[config.mk]
export PLATFORM = asap7
export DESIGN_NAME = mrc_std_lane_bridge
export DESIGN_NICKNAME = d
export VERILOG_FILES = /design/src/rtl/mrc_std_bridge_pkg.sv /design/src/rtl/generic_fwft_fifo.sv /design/src/rtl/mrc_std_lane_bridge.sv
export SDC_FILE = /design/constraint.sdc
export NUM_CORES = 1
export LEC_CHECK = 0
export BUFFER_PORTS_ARGS = -buffer_cell BUFx3_ASAP7_75t_R
export CORE_UTILIZATION = 30
export CORNER = TC
export CTS_CLUSTER_DIAMETER = 8
export DETAILED_ROUTE_END_ITERATION = 7
export GPL_TIMING_DRIVEN = 0
export HOLD_SLACK_MARGIN = 5.0
export SYNTH_ARGS = -nofsm -noshare
export SYNTH_HDL_FRONTEND = slang
export SYNTH_SLANG_ARGS = --single-unit
[constraint.sdc]
# times in ps, capacitances in fF
create_clock -name clk -period 300 [get_ports clk]
set_clock_uncertainty 5 [all_clocks]
set_input_delay 45 -clock clk [delete_from_list [all_inputs] [get_ports clk]]
set_output_delay 45 -clock clk [all_outputs]
set_load 10 [all_outputs]
[src/rtl/mrc_std_bridge_pkg.sv]
// Shared types for the MRC -> STD lane bridge: framing codes, framing FSM states
// and default sizing.
package mrc_std_bridge_pkg;

  localparam int DEF_DATA_W = 32;
  localparam int DEF_DEPTH  = 16;

  typedef enum logic [1:0] {
    CNTL_SOD_EOD = 2'b00,
    CNTL_SOD     = 2'b01,
    CNTL_MOD     = 2'b10,
    CNTL_EOD     = 2'b11
  } cntl_e;

  typedef enum logic {
    ST_IDLE  = 1'b0,
    ST_IN_OP = 1'b1
  } state_e;

endpackage

[src/rtl/generic_fwft_fifo.sv]
// First-word fall-through FIFO with extended-pointer full/empty detection.
// A push into a full FIFO is ignored even if a pop happens in the same cycle.
module generic_fwft_fifo #(
  parameter int WIDTH = 34,
  parameter int DEPTH = 16
) (
  input  logic                       clk,
  input  logic                       rst,
  input  logic                       push_i,
  input  logic                       pop_i,
  input  logic [WIDTH-1:0]           din_i,
  output logic [WIDTH-1:0]           dout_o,
  output logic [$clog2(DEPTH):0]     count_o,
  output logic                       full_o,
  output logic                       empty_o
);

  localparam int AW = $clog2(DEPTH);

  logic [AW:0]      wr_ptr_q;
  logic [AW:0]      rd_ptr_q;
  logic [WIDTH-1:0] mem_q [DEPTH];
  logic             push_ok;
  logic             pop_ok;

  assign full_o  = (wr_ptr_q[AW] != rd_ptr_q[AW]) &&
                   (wr_ptr_q[AW-1:0] == rd_ptr_q[AW-1:0]);
  assign empty_o = (wr_ptr_q == rd_ptr_q);
  assign count_o = wr_ptr_q - rd_ptr_q;
  assign push_ok = push_i & ~full_o;
  assign pop_ok  = pop_i & ~empty_o;
  assign dout_o  = mem_q[rd_ptr_q[AW-1:0]];

  always_ff @(posedge clk) begin
    if (rst) begin
      wr_ptr_q <= '0;
      rd_ptr_q <= '0;
    end else begin
      if (push_ok) wr_ptr_q <= wr_ptr_q + 1'b1;
      if (pop_ok)  rd_ptr_q <= rd_ptr_q + 1'b1;
    end
  end

  // Storage is data only; it carries no reset.
  always_ff @(posedge clk) begin
    if (push_ok) mem_q[wr_ptr_q[AW-1:0]] <= din_i;
  end

endmodule

[src/rtl/mrc_std_lane_bridge.sv]
// Per-lane elastic bridge from MRC output to STD lane input with framing check.
// Optional macro MRC_STD_LANE_BRIDGE_PARITY_EN adds per-entry even parity.
module mrc_std_lane_bridge
  import mrc_std_bridge_pkg::*;
#(
  parameter int DATA_W = DEF_DATA_W,
  parameter int DEPTH  = DEF_DEPTH,
  parameter int CNT_W  = 16
) (
  input  logic              clk,
  input  logic              reset_poweron,
  input  logic              mrc__std__valid,
  input  logic [1:0]        mrc__std__cntl,
  input  logic [DATA_W-1:0] mrc__std__data,
  output logic              std__mrc__ready,
  output logic              std__lane__valid,
  output logic [1:0]        std__lane__cntl,
  output logic [DATA_W-1:0] std__lane__data,
  input  logic              std__lane__ready,
  output logic [CNT_W-1:0]  operand_count,
  output logic              framing_error,
`ifdef MRC_STD_LANE_BRIDGE_PARITY_EN
  output logic              std__lane__parity,
`endif
  output logic              bridge_idle
);

`ifdef MRC_STD_LANE_BRIDGE_PARITY_EN
  localparam int PAR_W = 1;
`else
  localparam int PAR_W = 0;
`endif
  localparam int FW = 2 + DATA_W + PAR_W;
  localparam int AW = $clog2(DEPTH);

  function automatic logic even_parity(input logic [DATA_W+1:0] v);
    return ^v;
  endfunction

  state_e           state_q, state_d;
  logic [CNT_W-1:0] cnt_q;
  logic             err_q;
  logic             push_word, complete, violation, par_err;
  logic             in_xfer, out_xfer;
  logic [FW-1:0]    fifo_din, fifo_dout;
  logic [AW:0]      fifo_count;
  logic             fifo_full, fifo_empty;

  assign in_xfer  = mrc__std__valid & std__mrc__ready;
  assign out_xfer = std__lane__valid & std__lane__ready;

  // Framing decision for the word on the input this cycle.
  always_comb begin
    push_word = 1'b0;
    complete  = 1'b0;
    violation = 1'b0;
    state_d   = state_q;
    if (in_xfer) begin
      case (state_q)
        ST_IDLE: begin
          case (cntl_e'(mrc__std__cntl))
            CNTL_SOD:     begin push_word = 1'b1; state_d = ST_IN_OP; end
            CNTL_SOD_EOD: begin push_word = 1'b1; complete = 1'b1; end
            default:      violation = 1'b1;
          endcase
        end
        default: begin
          case (cntl_e'(mrc__std__cntl))
            CNTL_MOD: push_word = 1'b1;
            CNTL_EOD: begin push_word = 1'b1; complete = 1'b1; state_d = ST_IDLE; end
            default:  violation = 1'b1;
          endcase
        end
      endcase
    end
  end

`ifdef MRC_STD_LANE_BRIDGE_PARITY_EN
  assign fifo_din          = {even_parity({mrc__std__cntl, mrc__std__data}),
                              mrc__std__cntl, mrc__std__data};
  assign std__lane__parity = fifo_dout[FW-1];
  assign par_err           = out_xfer &
                             (fifo_dout[FW-1] != even_parity(fifo_dout[DATA_W+1:0]));
`else
  assign fifo_din = {mrc__std__cntl, mrc__std__data};
  assign par_err  = 1'b0;
`endif

  always_ff @(posedge clk) begin
    if (reset_poweron) begin
      state_q <= ST_IDLE;
      cnt_q   <= '0;
      err_q   <= 1'b0;
    end else begin
      state_q <= state_d;
      if (complete)             cnt_q <= cnt_q + CNT_W'(1);
      if (violation | par_err)  err_q <= 1'b1;
    end
  end

  generic_fwft_fifo #(
    .WIDTH (FW),
    .DEPTH (DEPTH)
  ) u_fifo (
    .clk     (clk),
    .rst     (reset_poweron),
    .push_i  (push_word),
    .pop_i   (out_xfer),
    .din_i   (fifo_din),
    .dout_o  (fifo_dout),
    .count_o (fifo_count),
    .full_o  (fifo_full),
    .empty_o (fifo_empty)
  );

  // All handshake outputs come from registered state only.
  assign std__mrc__ready  = ~fifo_full;
  assign std__lane__valid = (fifo_count != '0);
  assign std__lane__cntl  = fifo_dout[DATA_W+1:DATA_W];
  assign std__lane__data  = fifo_dout[DATA_W-1:0];
  assign operand_count    = cnt_q;
  assign framing_error    = err_q;
  assign bridge_idle      = fifo_empty & (state_q == ST_IDLE);

endmodule

* Yosys cells after proc, flatten, opt, wreduce, memory -nomap -nowiden
Memory sizes are Yosys's and may differ from the RTL's. A register that Yosys moved wholly into a read port is not among the register bits.
Index checks and enable logic that the tools add are counted.
** Word-level totals
- Memories :: 1
- Output and inout bits :: 54
- Memory bits (writable) :: 544
- Register bits after elaboration :: 28
- Word-level logic and storage cells :: 48
- Bits of input ports :: 38
** Memories
- u_fifo.mem_q :: words 16, bits a word 34, rd ports 1, clocked after memory_dff 1, write ports 1, line generic_fwft_fifo.sv:22 : logic [WIDTH-1:0] mem_q [DEPTH];
** Cells by class
- Add/sub/neg operators :: 4
- Bitwise logic cells :: 8
- Reductions and logical operators :: 5
- Eq/ne operators :: 6
- Multiplexer cells :: 19
** Operators with widths (count)
- 1-bit two-way mux :: 17
- 16-bit by 1-bit adder with 16-bit output (second input constant) :: 1
- 5-bit by 1-bit adder with 5-bit output (second input constant) :: 2
- 4-bit two-way mux :: 2
- 1-bit bitwise AND :: 5
- 5-bit == test :: 1
- 5-bit nonzero test :: 1
- 5-bit subtractor :: 1
- 2-bit == test (second input constant) :: 2
- 4-bit == test :: 1
- 2-bit OR reduction :: 2
- 1-bit inverter :: 3
- 2-bit by 1-bit == test with 1-bit output (second input constant) :: 1
- 2-bit logical NOT :: 1
- 1-bit logical AND :: 1
- 1-bit inequality test :: 1

* Longest topological paths before layout
Gate-level depths: netlist of the first run.
- Depth after elaboration :: 8
- Depth in mapped cells :: 10
- Mapped depth without buffers :: 6

* Modules after synthesis
Synthesis of the first run repeated with hierarchy kept, for this count alone.
** Second synthesis, totals
- Cell total of the unflattened synthesis :: 3341
- Area, all modules :: 403.443 um^2
** Modules (own cells, without submodules)
- generic_fwft_fifo :: cells each 3219, area each 388.878 um^2, sequential area each 162.713 um^2, times used 1
- mrc_std_lane_bridge :: cells each 122, area each 14.565 um^2, sequential area each 5.249 um^2, times used 1

* Worst setup path before layout of the first run
OpenSTA, ideal clock, no wires.
- Path kind :: register to output
- From :: register with a tool-made name
- To :: output std__lane__cntl[1]
- Path buffers :: 3
- Required time :: 250.0 ps
- Cell stages (with the launch flop) :: 9
- Slack :: -50.7 ps
- Arrival :: 300.7 ps
- Cells stage by stage :: DFFHQNx1 -> BUFx2 -> BUFx2 -> BUFx2 -> NAND2x1 -> OA211x2 -> OR3x1 -> AND3x1 -> AO21x1
** RTL lines
- end: declaration :: line mrc_std_lane_bridge.sv:17 : output logic [1:0] std__lane__cntl,

==> flow_metrics.env, run 1 <==
export IMPL_yosys_area_top_type_share=0.418
export IMPL_max_clock_freq_mhz=2130
export IMPL_io_pins=92
export IMPL_crit_required_ps=250
export IMPL_ys_types=36
export IMPL_hold_ws_ps=10.7
export IMPL_setup_viol=606
export IMPL_path_clk_slew_ps=17
export IMPL_overflow=0
export IMPL_finalNetCount=3596
export IMPL_worst_slew_pin_slew_ps=132
export IMPL_layout_common_cells="DFFHQNx1, AO21x1, INVx1"
export IMPL_crit_type="reg -> out"
export IMPL_yosysWarnings=1
export IMPL_first_global_vias=25900
export IMPL_hp_class="in -> reg"
export IMPL_grt_max_degree=23
export IMPL_cap_violations=0
export IMPL_post_route_util=0.379
export IMPL_place_ws_ps=-97.8
export IMPL_core_area_um2=1330
export IMPL_cts_buffers=42
export IMPL_drv_slew=0
export IMPL_synth_top_cell_by_area="DFFHQNx1"
export IMPL_rsz0062_at_grt="true"
export IMPL_firstDrtPassIters=4
export IMPL_leakage_nw=600
export IMPL_cts_num_sinks=576
export IMPL_layout_commonest_cell="DFFHQNx1"
export IMPL_cts_tree="built"
export IMPL_cp_arrival_ps=420
export IMPL_setup_worst_path_end_class="primary output"
export IMPL_hold_viol_final=0
export IMPL_grt_pass1_wl_um=17800
export IMPL_status="finished, violations left"
export IMPL_timing_final_ws_setup_ps=-170
export IMPL_yosysSeqAreaShare=0.418
export IMPL_drt_iter0_markers=709
export IMPL_rows=135
export IMPL_insertedDiodeCount=0
export IMPL_start_util=0.302
export IMPL_place_area_um2=428
export IMPL_track_usage=0.101
export IMPL_syn_area_per_cell_um2=0.126
export IMPL_worstPathMaxFanout=10
export IMPL_h_tree_depth=2
export IMPL_powerDensity_nw_per_um2=13400
export IMPL_cts_root_buffer="BUFx8"
export IMPL_io_buffers=58
export IMPL_syn_nets=3238
export IMPL_detail_route_antenna_nets=0
export IMPL_violations="negative setup slack"
export IMPL_area_growth_pct=25.4
export IMPL_clock_path_buffers=3
export IMPL_postLayoutCellArea_um2=505
export IMPL_viasPerCell=7.95
export IMPL_drc_errors=0
export IMPL_critPathLaunchType="register"
export IMPL_gp_congestion=0.596
export IMPL_ys_ff_latch=576
export IMPL_fin_crit_ps=470
export IMPL_fp_dieW_um=38.6
export IMPL_synth_area_leaders="DFFHQNx1, AO21x1, NOR2x1"
export IMPL_finalPower_w=0.00677
export IMPL_ir_worst_vdd_uv=5840
export IMPL_finalCritPeriodShare=1.57
export IMPL_clk_latency_ps=100
export IMPL_fill_cells=6124
export IMPL_die_height_um=38.6
export IMPL_synthCells=3200
export IMPL_drive_gt1_frac=0.370
export IMPL_hpwlAfterDp_um=8480
export IMPL_synth_area_um2=402
export IMPL_wire_per_inst_um=3.37
export IMPL_max_slew_margin=0.589
export IMPL_vias=31200
export IMPL_dieArea_um2=1490
export IMPL_totalWireLength_um=13200
[sequential cells by signal, summed over array words and instances (netlist names), named ones only]
name             count
framing_error        1
operand_count       16
state_q              1
u_fifo.mem_q       544
u_fifo.rd_ptr_q      5
u_fifo.wr_ptr_q      5
[synth_stat cells, drive strengths merged]
cell type / count
OR4: 5
OR2: 3
NOR2: 386
AOI211: 3
OR3: 79
INV: 307
NAND2: 377
AO31: 3
OA211: 241
AO211: 2
AND3: 119
AND2: 13
AOI21: 7
AND5: 10
AND4: 5
XOR2: 7
NOR3: 3
XNOR2: 8
AOI221: 1
AO21: 550
DFFHQN: 576
OA21: 46
OR5: 3
OAI21: 134
BUF: 312
[cells by family after synthesis]
family | Yosys count | share of synthesized area
simple gates | 1003 | 0.224
buf+inv | 619 | 0.104
compound gates | 987 | 0.248
xor+xnor | 15 | 0.00613
flops | 576 | 0.418
[routing by layer]
layer,GRT usage,vias to the layer above,wire length (um)
M1,-,11200,-
M6,0,0,2
M4,0.0271,185,1430
M2,0.248,17700,5230
M3,0.204,2102,6350
M7,0,-,0
M5,0.0139,4,224
[final cells by class]
| cell class | count | area [um2] | area share |
|---|---|---|---|
| Clock inverter | 22 | 4.77 | 0.00945 |
| Multi-Input combinational cell | 2006 | 206 | 0.408 |
| Timing Repair Buffer | 322 | 44.0 | 0.0873 |
| Tap cell | 338 | 9.86 | 0.0195 |
| Inverter | 307 | 13.5 | 0.0268 |
| Sequential cell | 576 | 168 | 0.333 |
| Buffer | 303 | 43.0 | 0.0851 |
| Clock buffer | 53 | 15.6 | 0.0310 |
[worst paths after layout]
check,start,endpoint,slack [ps],cells past startpoint
worst max-delay path,register,std__lane__data[30],-170,8
worst min-delay path,mrc__std__data[22],u_fifo.mem_q[3][22]$_DFFE_PP_,11,5
worst max register to register,u_fifo.wr_ptr_q[3]$_SDFFE_PP0P_,u_fifo.mem_q[9][9]$_DFFE_PP_,-74,11
worst min register to register,u_fifo.mem_q[7][11]$_DFFE_PP_,u_fifo.mem_q[7][11]$_DFFE_PP_,46,1
[through the flow]
stage | std cells | TNS [ps]
finish | 3927 | -32551
global route | 3927 | -36281
CTS | 3881 | -33224
detailed placement | 3596 | -26585
global placement | 3596 | -26549
floorplan | 3200 | -4964
[timing repair]
| action | in CTS | in global routing |
|---|---|---|
| hold endpoints to repair | 222 | 0 |
| cloned | 53 | 21 |
| pin swaps | 53 | 19 |
| setup endpoints to repair | 597 | 608 |
| hold buffers | 92 | 0 |
| setup buffers | 72 | 35 |
| gates resized for setup | 519 | 186 |
[power by group]
| group | switching [W] | internal (W) | leakage, nW |
|---|---|---|---|
| combinational | 0.000890 | 0.000917 | 448 |
| clock | 0.000974 | 0.00116 | 27.9 |
| sequential | 0.000198 | 0.00263 | 125 |
[worst max-delay path: stages, from the launching register on]
cell	delay, ps
DFFHQNx2	76
BUFx6f	33
BUFx12f	24
BUFx6f	26
OA211x2	35
OR3x1	32
AND3x1	24
AO21x2	30
BUFx6f	24
(Power assumes the default switching activity.)
==> inputs of run 2 (changes only) <==
--- a/config.mk
+++ b/config.mk
@@ -6,6 +6,7 @@
 export NUM_CORES = 1
 export LEC_CHECK = 0
 export BUFFER_PORTS_ARGS = -buffer_cell BUFx3_ASAP7_75t_R
+export CORE_ASPECT_RATIO = 0.5
 export CORE_UTILIZATION = 30
 export CORNER = TC
 export CTS_CLUSTER_DIAMETER = 8
==> flow_metrics.env, run 2 (synthesis results as in run 1) <==
export IMPL_status="finished, violations left"
export IMPL_violations="negative setup slack"
export IMPL_io_buffers=58
export IMPL_cpMostUsedCell="BUFx6f"
export IMPL_fp_dieW_um=53.8
export IMPL_powerDensity_nw_per_um2=13600
export IMPL_first_global_vias=27100
export IMPL_cpLargestDelayFamily="buffers and inverters"
export IMPL_start_util=0.303
export IMPL_finalCritPeriodShare=1.52
export IMPL_critPathLaunchType="register"
export IMPL_holdPathEnd="u_fifo.mem_q[7][11]$_DFFE_PP_"
export IMPL_gp_congestion=0.591
export IMPL_critPathBufInv=4
export IMPL_io_pins=92
export IMPL_vias=31600
export IMPL_cp_arrival_ps=405
export IMPL_switchingPower_w=0.00205
export IMPL_setup_worst_path_end_class="primary output"
export IMPL_min_from="mrc__std__data[11]"
export IMPL_max_slew_margin=0.581
export IMPL_clock_path_buffers=3
export IMPL_crit_required_ps=250
export IMPL_comb_power_share=0.259
export IMPL_rsz0062_at_grt="true"
export IMPL_setup_viol=606
export IMPL_max_clock_freq_mhz=2200
export IMPL_p_sw_frac=0.288
export IMPL_finalNetCount=3597
export IMPL_drv_slew=0
export IMPL_drc_errors=0
export IMPL_worst_slew_pin_slew_ps=134
export IMPL_worstPathCellList="BUFx6f, BUFx6f, BUFx12f, OA211x2, OR3x1, AND3x1, AO21x2, BUFx6f"
export IMPL_grt_max_degree=24
export IMPL_fin_crit_ps=455
export IMPL_insertedDiodeCount=0
export IMPL_dieArea_um2=1500
export IMPL_timing_final_ws_setup_ps=-155
export IMPL_grt_pass1_wl_um=18200
export IMPL_reg2reg_slack_ps=-70
export IMPL_place_inst=3545
export IMPL_cpPeakStageDelay_ps=77
export IMPL_largest_reg_flops=544
export IMPL_timing_rr_start="u_fifo.wr_ptr_q[3]$_SDFFE_PP0P_"
export IMPL_core_area_um2=1330
export IMPL_drt_iter0_markers=665
export IMPL_cts_num_sinks=576
export IMPL_hp_class="in -> reg"
export IMPL_die_height_um=27.9
export IMPL_path_clk_slew_ps=18
export IMPL_h_tree_depth=2
export IMPL_reg2reg_depth=11
export IMPL_viasPerCell=8.16
export IMPL_cts_tree="built"
export IMPL_cap_violations=0
export IMPL_cts_buffers=38
export IMPL_cpMaxStageDelayCell="DFFHQNx2"
export IMPL_pwr_share_clk=0.342
export IMPL_firstDrtPassIters=7
export IMPL_post_route_util=0.392
export IMPL_overflow=0
export IMPL_p_int_w=0.00505
export IMPL_worstReg2RegEnd="u_fifo.mem_q[5][26]$_DFFE_PP_"
export IMPL_detail_route_antenna_nets=0
export IMPL_hold_ws_ps=13.1
export IMPL_final_cells=3874
export IMPL_layout_commonest_cell="DFFHQNx1"
export IMPL_worstPathMaxFanout=10
export IMPL_setup_tns_ps=-24838
export IMPL_drive_gt1_frac=0.399
export IMPL_layout_common_cells="DFFHQNx1, AO21x1, INVx1"
export IMPL_hold_viol_final=0
export IMPL_cts_root_buffer="BUFx16f"
export IMPL_crit_type="reg -> out"
export IMPL_ir_worst_vdd_uv=6730
export IMPL_fill_cells=5831
export IMPL_power_frac_seq=0.400
export IMPL_leakage_nw=646
export IMPL_clk_latency_ps=87
export IMPL_holdPathStages=4
export IMPL_rows=95
export IMPL_hpwlAfterDp_um=8450
export IMPL_totalWireLength_um=13300
export IMPL_track_usage=0.103
export IMPL_finalPower_w=0.00709
export IMPL_wire_per_inst_um=3.43
export IMPL_area_growth_pct=29.4
==> run 2: worst max path at each step <==
stage          cells past startpoint                            start                            end  slack (ps)
2_1_floorplan                     10  u_fifo.wr_ptr_q[0]$_SDFFE_PP0P_  u_fifo.mem_q[4][13]$_DFFE_PP_         -20
3_3_place_gp                       8                         register             std__lane__cntl[0]         -88
3_5_place_dp                       8                         register            std__lane__data[14]         -89
4_1_cts                            9                         register            std__lane__data[14]        -152
5_1_grt                            9                         register            std__lane__data[11]        -165
6_report                           8                         register             std__lane__cntl[0]        -155
==> run 2: stage by stage <==
step / instance area [um2] / worst slack [ps]
6_report: 520 / -155
5_1_grt: 520 / -165
4_1_cts: 511 / -152
3_5_place_dp: 427 / -89.3
3_3_place_gp: 427 / -87.7
2_1_floorplan: 413 / -20.0
==> run 2: area by class of cell <==
cell class	count	area (um2)	area share
inverter	307	13.6	0.0261
clock inverter	15	3.63	0.00698
multi-input combinational	2006	212	0.407
sequential	576	168	0.323
timing repair buffer	338	50.3	0.0968
clock buffer	53	19.2	0.0368
tap	287	8.37	0.0161
buffer	292	45.3	0.0871
==> run 2: worst reg2reg max path, delay by kind of cell (launching register included) <==
kind                      cells  stage delay (ps)
and+or+nand+nor               3              102
buffers and inverters         6              129
DFF                           1               58
xor gates and xnor gates      1               39
AOI/OAI and AO/OA             1               26
==> run 2: power groups by stage <==
stage / combinational [W] / sequential (W) / clock [W]
after floorplan: 0.00130 / 0.00288 / 0
after global placement: 0.00157 / 0.00289 / 0
after detailed placement: 0.00157 / 0.00289 / 0
after CTS: 0.00180 / 0.00283 / 0.00242
after global routing: 0.00188 / 0.00284 / 0.00249
final: 0.00183 / 0.00284 / 0.00242
==> run 2: timing repair <==
action	in CTS	in global routing
setup endpoints to repair	596	604
resized for setup	811	169
gates cloned	75	6
hold endpoints to repair	206	0
pin swaps	74	35
hold buffers	71	0
setup buffers	111	23
==> run 2: metal layers <==
metal,global-route usage,wire length [um],vias up
M1,-,-,11200
M2,0.249,5170,17900
M3,0.206,6230,2223
M4,0.0255,1520,242
M5,0.0191,348,2
M6,0,2,0
M7,0,0,-
==> inputs of run 3 (changes only) <==
--- a/config.mk
+++ b/config.mk
@@ -9,10 +9,11 @@
 export CORE_ASPECT_RATIO = 0.5
 export CORE_UTILIZATION = 30
 export CORNER = TC
-export CTS_CLUSTER_DIAMETER = 8
+export CTS_CLUSTER_DIAMETER = 30
 export DETAILED_ROUTE_END_ITERATION = 7
 export GPL_TIMING_DRIVEN = 0
 export HOLD_SLACK_MARGIN = 5.0
+export SETUP_SLACK_MARGIN = 50.0
 export SYNTH_ARGS = -nofsm -noshare
 export SYNTH_HDL_FRONTEND = slang
 export SYNTH_SLANG_ARGS = --single-unit
==> flow_metrics.env, run 3 (synthesis results as in run 1) <==
export IMPL_cpMostUsedCell="BUFx12f"
export IMPL_p_int_w=0.00485
export IMPL_cts_root_buffer="BUFx16f"
export IMPL_drt_iter0_markers=705
export IMPL_final_cells=3880
export IMPL_drive_gt1_frac=0.391
export IMPL_h_tree_depth=1
export IMPL_track_usage=0.101
export IMPL_status="finished, violations left"
export IMPL_worst_slew_pin_slew_ps=127
export IMPL_fin_crit_ps=460
export IMPL_max_slew_margin=0.604
export IMPL_io_pins=92
export IMPL_critPathLaunchType="register"
export IMPL_comb_power_share=0.273
export IMPL_clk_latency_ps=91
export IMPL_timing_final_ws_setup_ps=-160
export IMPL_cpPeakStageDelay_ps=65
export IMPL_core_area_um2=1330
export IMPL_holdPathEnd="u_fifo.mem_q[11][31]$_DFFE_PP_"
export IMPL_fill_cells=5886
export IMPL_detail_route_antenna_nets=0
export IMPL_crit_required_ps=250
export IMPL_hold_viol_final=0
export IMPL_p_sw_frac=0.286
export IMPL_crit_type="reg -> out"
export IMPL_timing_rr_start="u_fifo.wr_ptr_q[1]$_SDFFE_PP0P_"
export IMPL_holdPathStages=4
export IMPL_path_clk_slew_ps=19
export IMPL_finalPower_w=0.00679
export IMPL_rsz0062_at_grt="true"
export IMPL_pwr_share_clk=0.312
export IMPL_clock_path_buffers=3
export IMPL_setup_tns_ps=-35159
export IMPL_insertedDiodeCount=0
export IMPL_setup_worst_path_end_class="primary output"
export IMPL_overflow=0
export IMPL_switchingPower_w=0.00195
export IMPL_hpwlAfterDp_um=8480
export IMPL_max_clock_freq_mhz=2170
export IMPL_worstReg2RegEnd="u_fifo.mem_q[1][33]$_DFFE_PP_"
export IMPL_vias=31800
export IMPL_cts_buffers=31
export IMPL_rows=95
export IMPL_first_global_vias=26600
export IMPL_power_frac_seq=0.415
export IMPL_start_util=0.303
export IMPL_area_growth_pct=27.7
export IMPL_dieArea_um2=1500
export IMPL_firstDrtPassIters=5
export IMPL_postLayoutCellArea_um2=514
export IMPL_viasPerCell=8.20
export IMPL_min_from="mrc__std__data[31]"
export IMPL_drv_slew=0
export IMPL_worstPathMaxFanout=10
export IMPL_reg2reg_depth=13
export IMPL_io_buffers=58
export IMPL_cap_violations=0
export IMPL_layout_commonest_cell="DFFHQNx1"
export IMPL_reg2reg_slack_ps=-76
export IMPL_layout_common_cells="DFFHQNx1, AO21x1, INVx1"
export IMPL_die_height_um=27.9
export IMPL_grt_pass1_wl_um=17800
export IMPL_finalCritPeriodShare=1.53
export IMPL_leakage_nw=635
export IMPL_cts_tree="built"
export IMPL_gp_congestion=0.591
export IMPL_finalNetCount=3608
export IMPL_largest_reg_flops=544
export IMPL_drc_errors=0
export IMPL_wire_per_inst_um=3.50
export IMPL_ir_worst_vdd_uv=6410
export IMPL_cp_arrival_ps=410
export IMPL_place_inst=3545
export IMPL_hold_ws_ps=7.69
export IMPL_violations="negative setup slack"
export IMPL_place_area_um2=426
export IMPL_worstPathCellList="BUFx6f, BUFx12f, BUFx12f, BUFx12f, NAND2x2, OA211x2, OA21x2, AO21x1, AO21x2, BUFx6f"
export IMPL_powerDensity_nw_per_um2=13200
export IMPL_cpMaxStageDelayCell="DFFHQNx2"
export IMPL_hp_class="in -> reg"
export IMPL_setup_viol=601
export IMPL_cts_num_sinks=576
export IMPL_grt_max_degree=26
export IMPL_totalWireLength_um=13600
export IMPL_fp_dieW_um=53.8
-- run 3: cell count changes in the layout (fill, tap and decap cells not counted), moves of 4 or more --
cell     delta
BUFx3       -4
NAND2x1    +11
BUFx24      -4
BUFx6f     +11
NOR2x1     +19
BUFx12f     -6
NAND2x2    -12
BUFx4f      -6
BUFx2      +25
NOR2x2     -19
-- run 3: worst max-delay path by stage --
| stage | cells after the start | to | slack, ps |
|---|---|---|---|
| 2_1_floorplan | 10 | u_fifo.mem_q[4][13]$_DFFE_PP_ | -20 |
| 3_3_place_gp | 8 | std__lane__data[13] | -88 |
| 3_5_place_dp | 8 | std__lane__data[13] | -93 |
| 4_1_cts | 10 | std__lane__data[16] | -158 |
| 5_1_grt | 9 | std__lane__data[15] | -169 |
| 6_report | 10 | std__lane__data[27] | -160 |
-- run 3: per-layer routing --
| layer | global-route usage | wire length (um) |
|---|---|---|
| M7 | 0 | 0 |
| M6 | 0 | 7 |
| M5 | 0.0143 | 335 |
| M4 | 0.0211 | 1600 |
| M3 | 0.206 | 6450 |
| M2 | 0.246 | 5180 |
-- run 3: power by group through the flow --
stage	Sequential [W]	Combinational (W)	Clock, W
2_1_floorplan	0.00288	0.00130	0
3_3_place_gp	0.00289	0.00157	0
3_5_place_dp	0.00289	0.00158	0
4_1_cts	0.00281	0.00178	0.00212
5_1_grt	0.00283	0.00190	0.00218
6_report	0.00282	0.00185	0.00212
-- run 3: metrics by stage --
step,setup slack (ps),utilization
global placement,-87.7,0.321
global route,-169,0.387
finish,-160,0.387
CTS,-158,0.365
detailed placement,-93.4,0.321
floorplan,-20.1,-
-- run 3: final cells by class --
class | count | area, um2 | area share
Multi-Input combinational cell | 2005 | 210 | 0.408
Sequential cell | 576 | 168 | 0.327
Timing Repair Buffer | 337 | 49.5 | 0.0963
Buffer | 312 | 46.8 | 0.0911
Clock buffer | 48 | 17.0 | 0.0330
Inverter | 307 | 13.5 | 0.0264
Tap cell | 287 | 8.37 | 0.0163
Clock inverter | 8 | 0.787 | 0.00153
-- run 3: critical path, delay by kind of cell (launching register included) --
kind / cells / cell delay [ps]
buf+inv: 5 / 119
compound gates: 4 / 107
flops: 1 / 65
simple gates: 1 / 10
-- run 3: repair_timing --
item                       in CTS  in global routing
gates cloned                   49                 39
setup buffers                  74                 38
hold buffers                   76                  3
gates resized for setup       500                393
setup endpoints to repair     628                629
pin swaps                      60                 55
hold endpoints to repair      208                  3
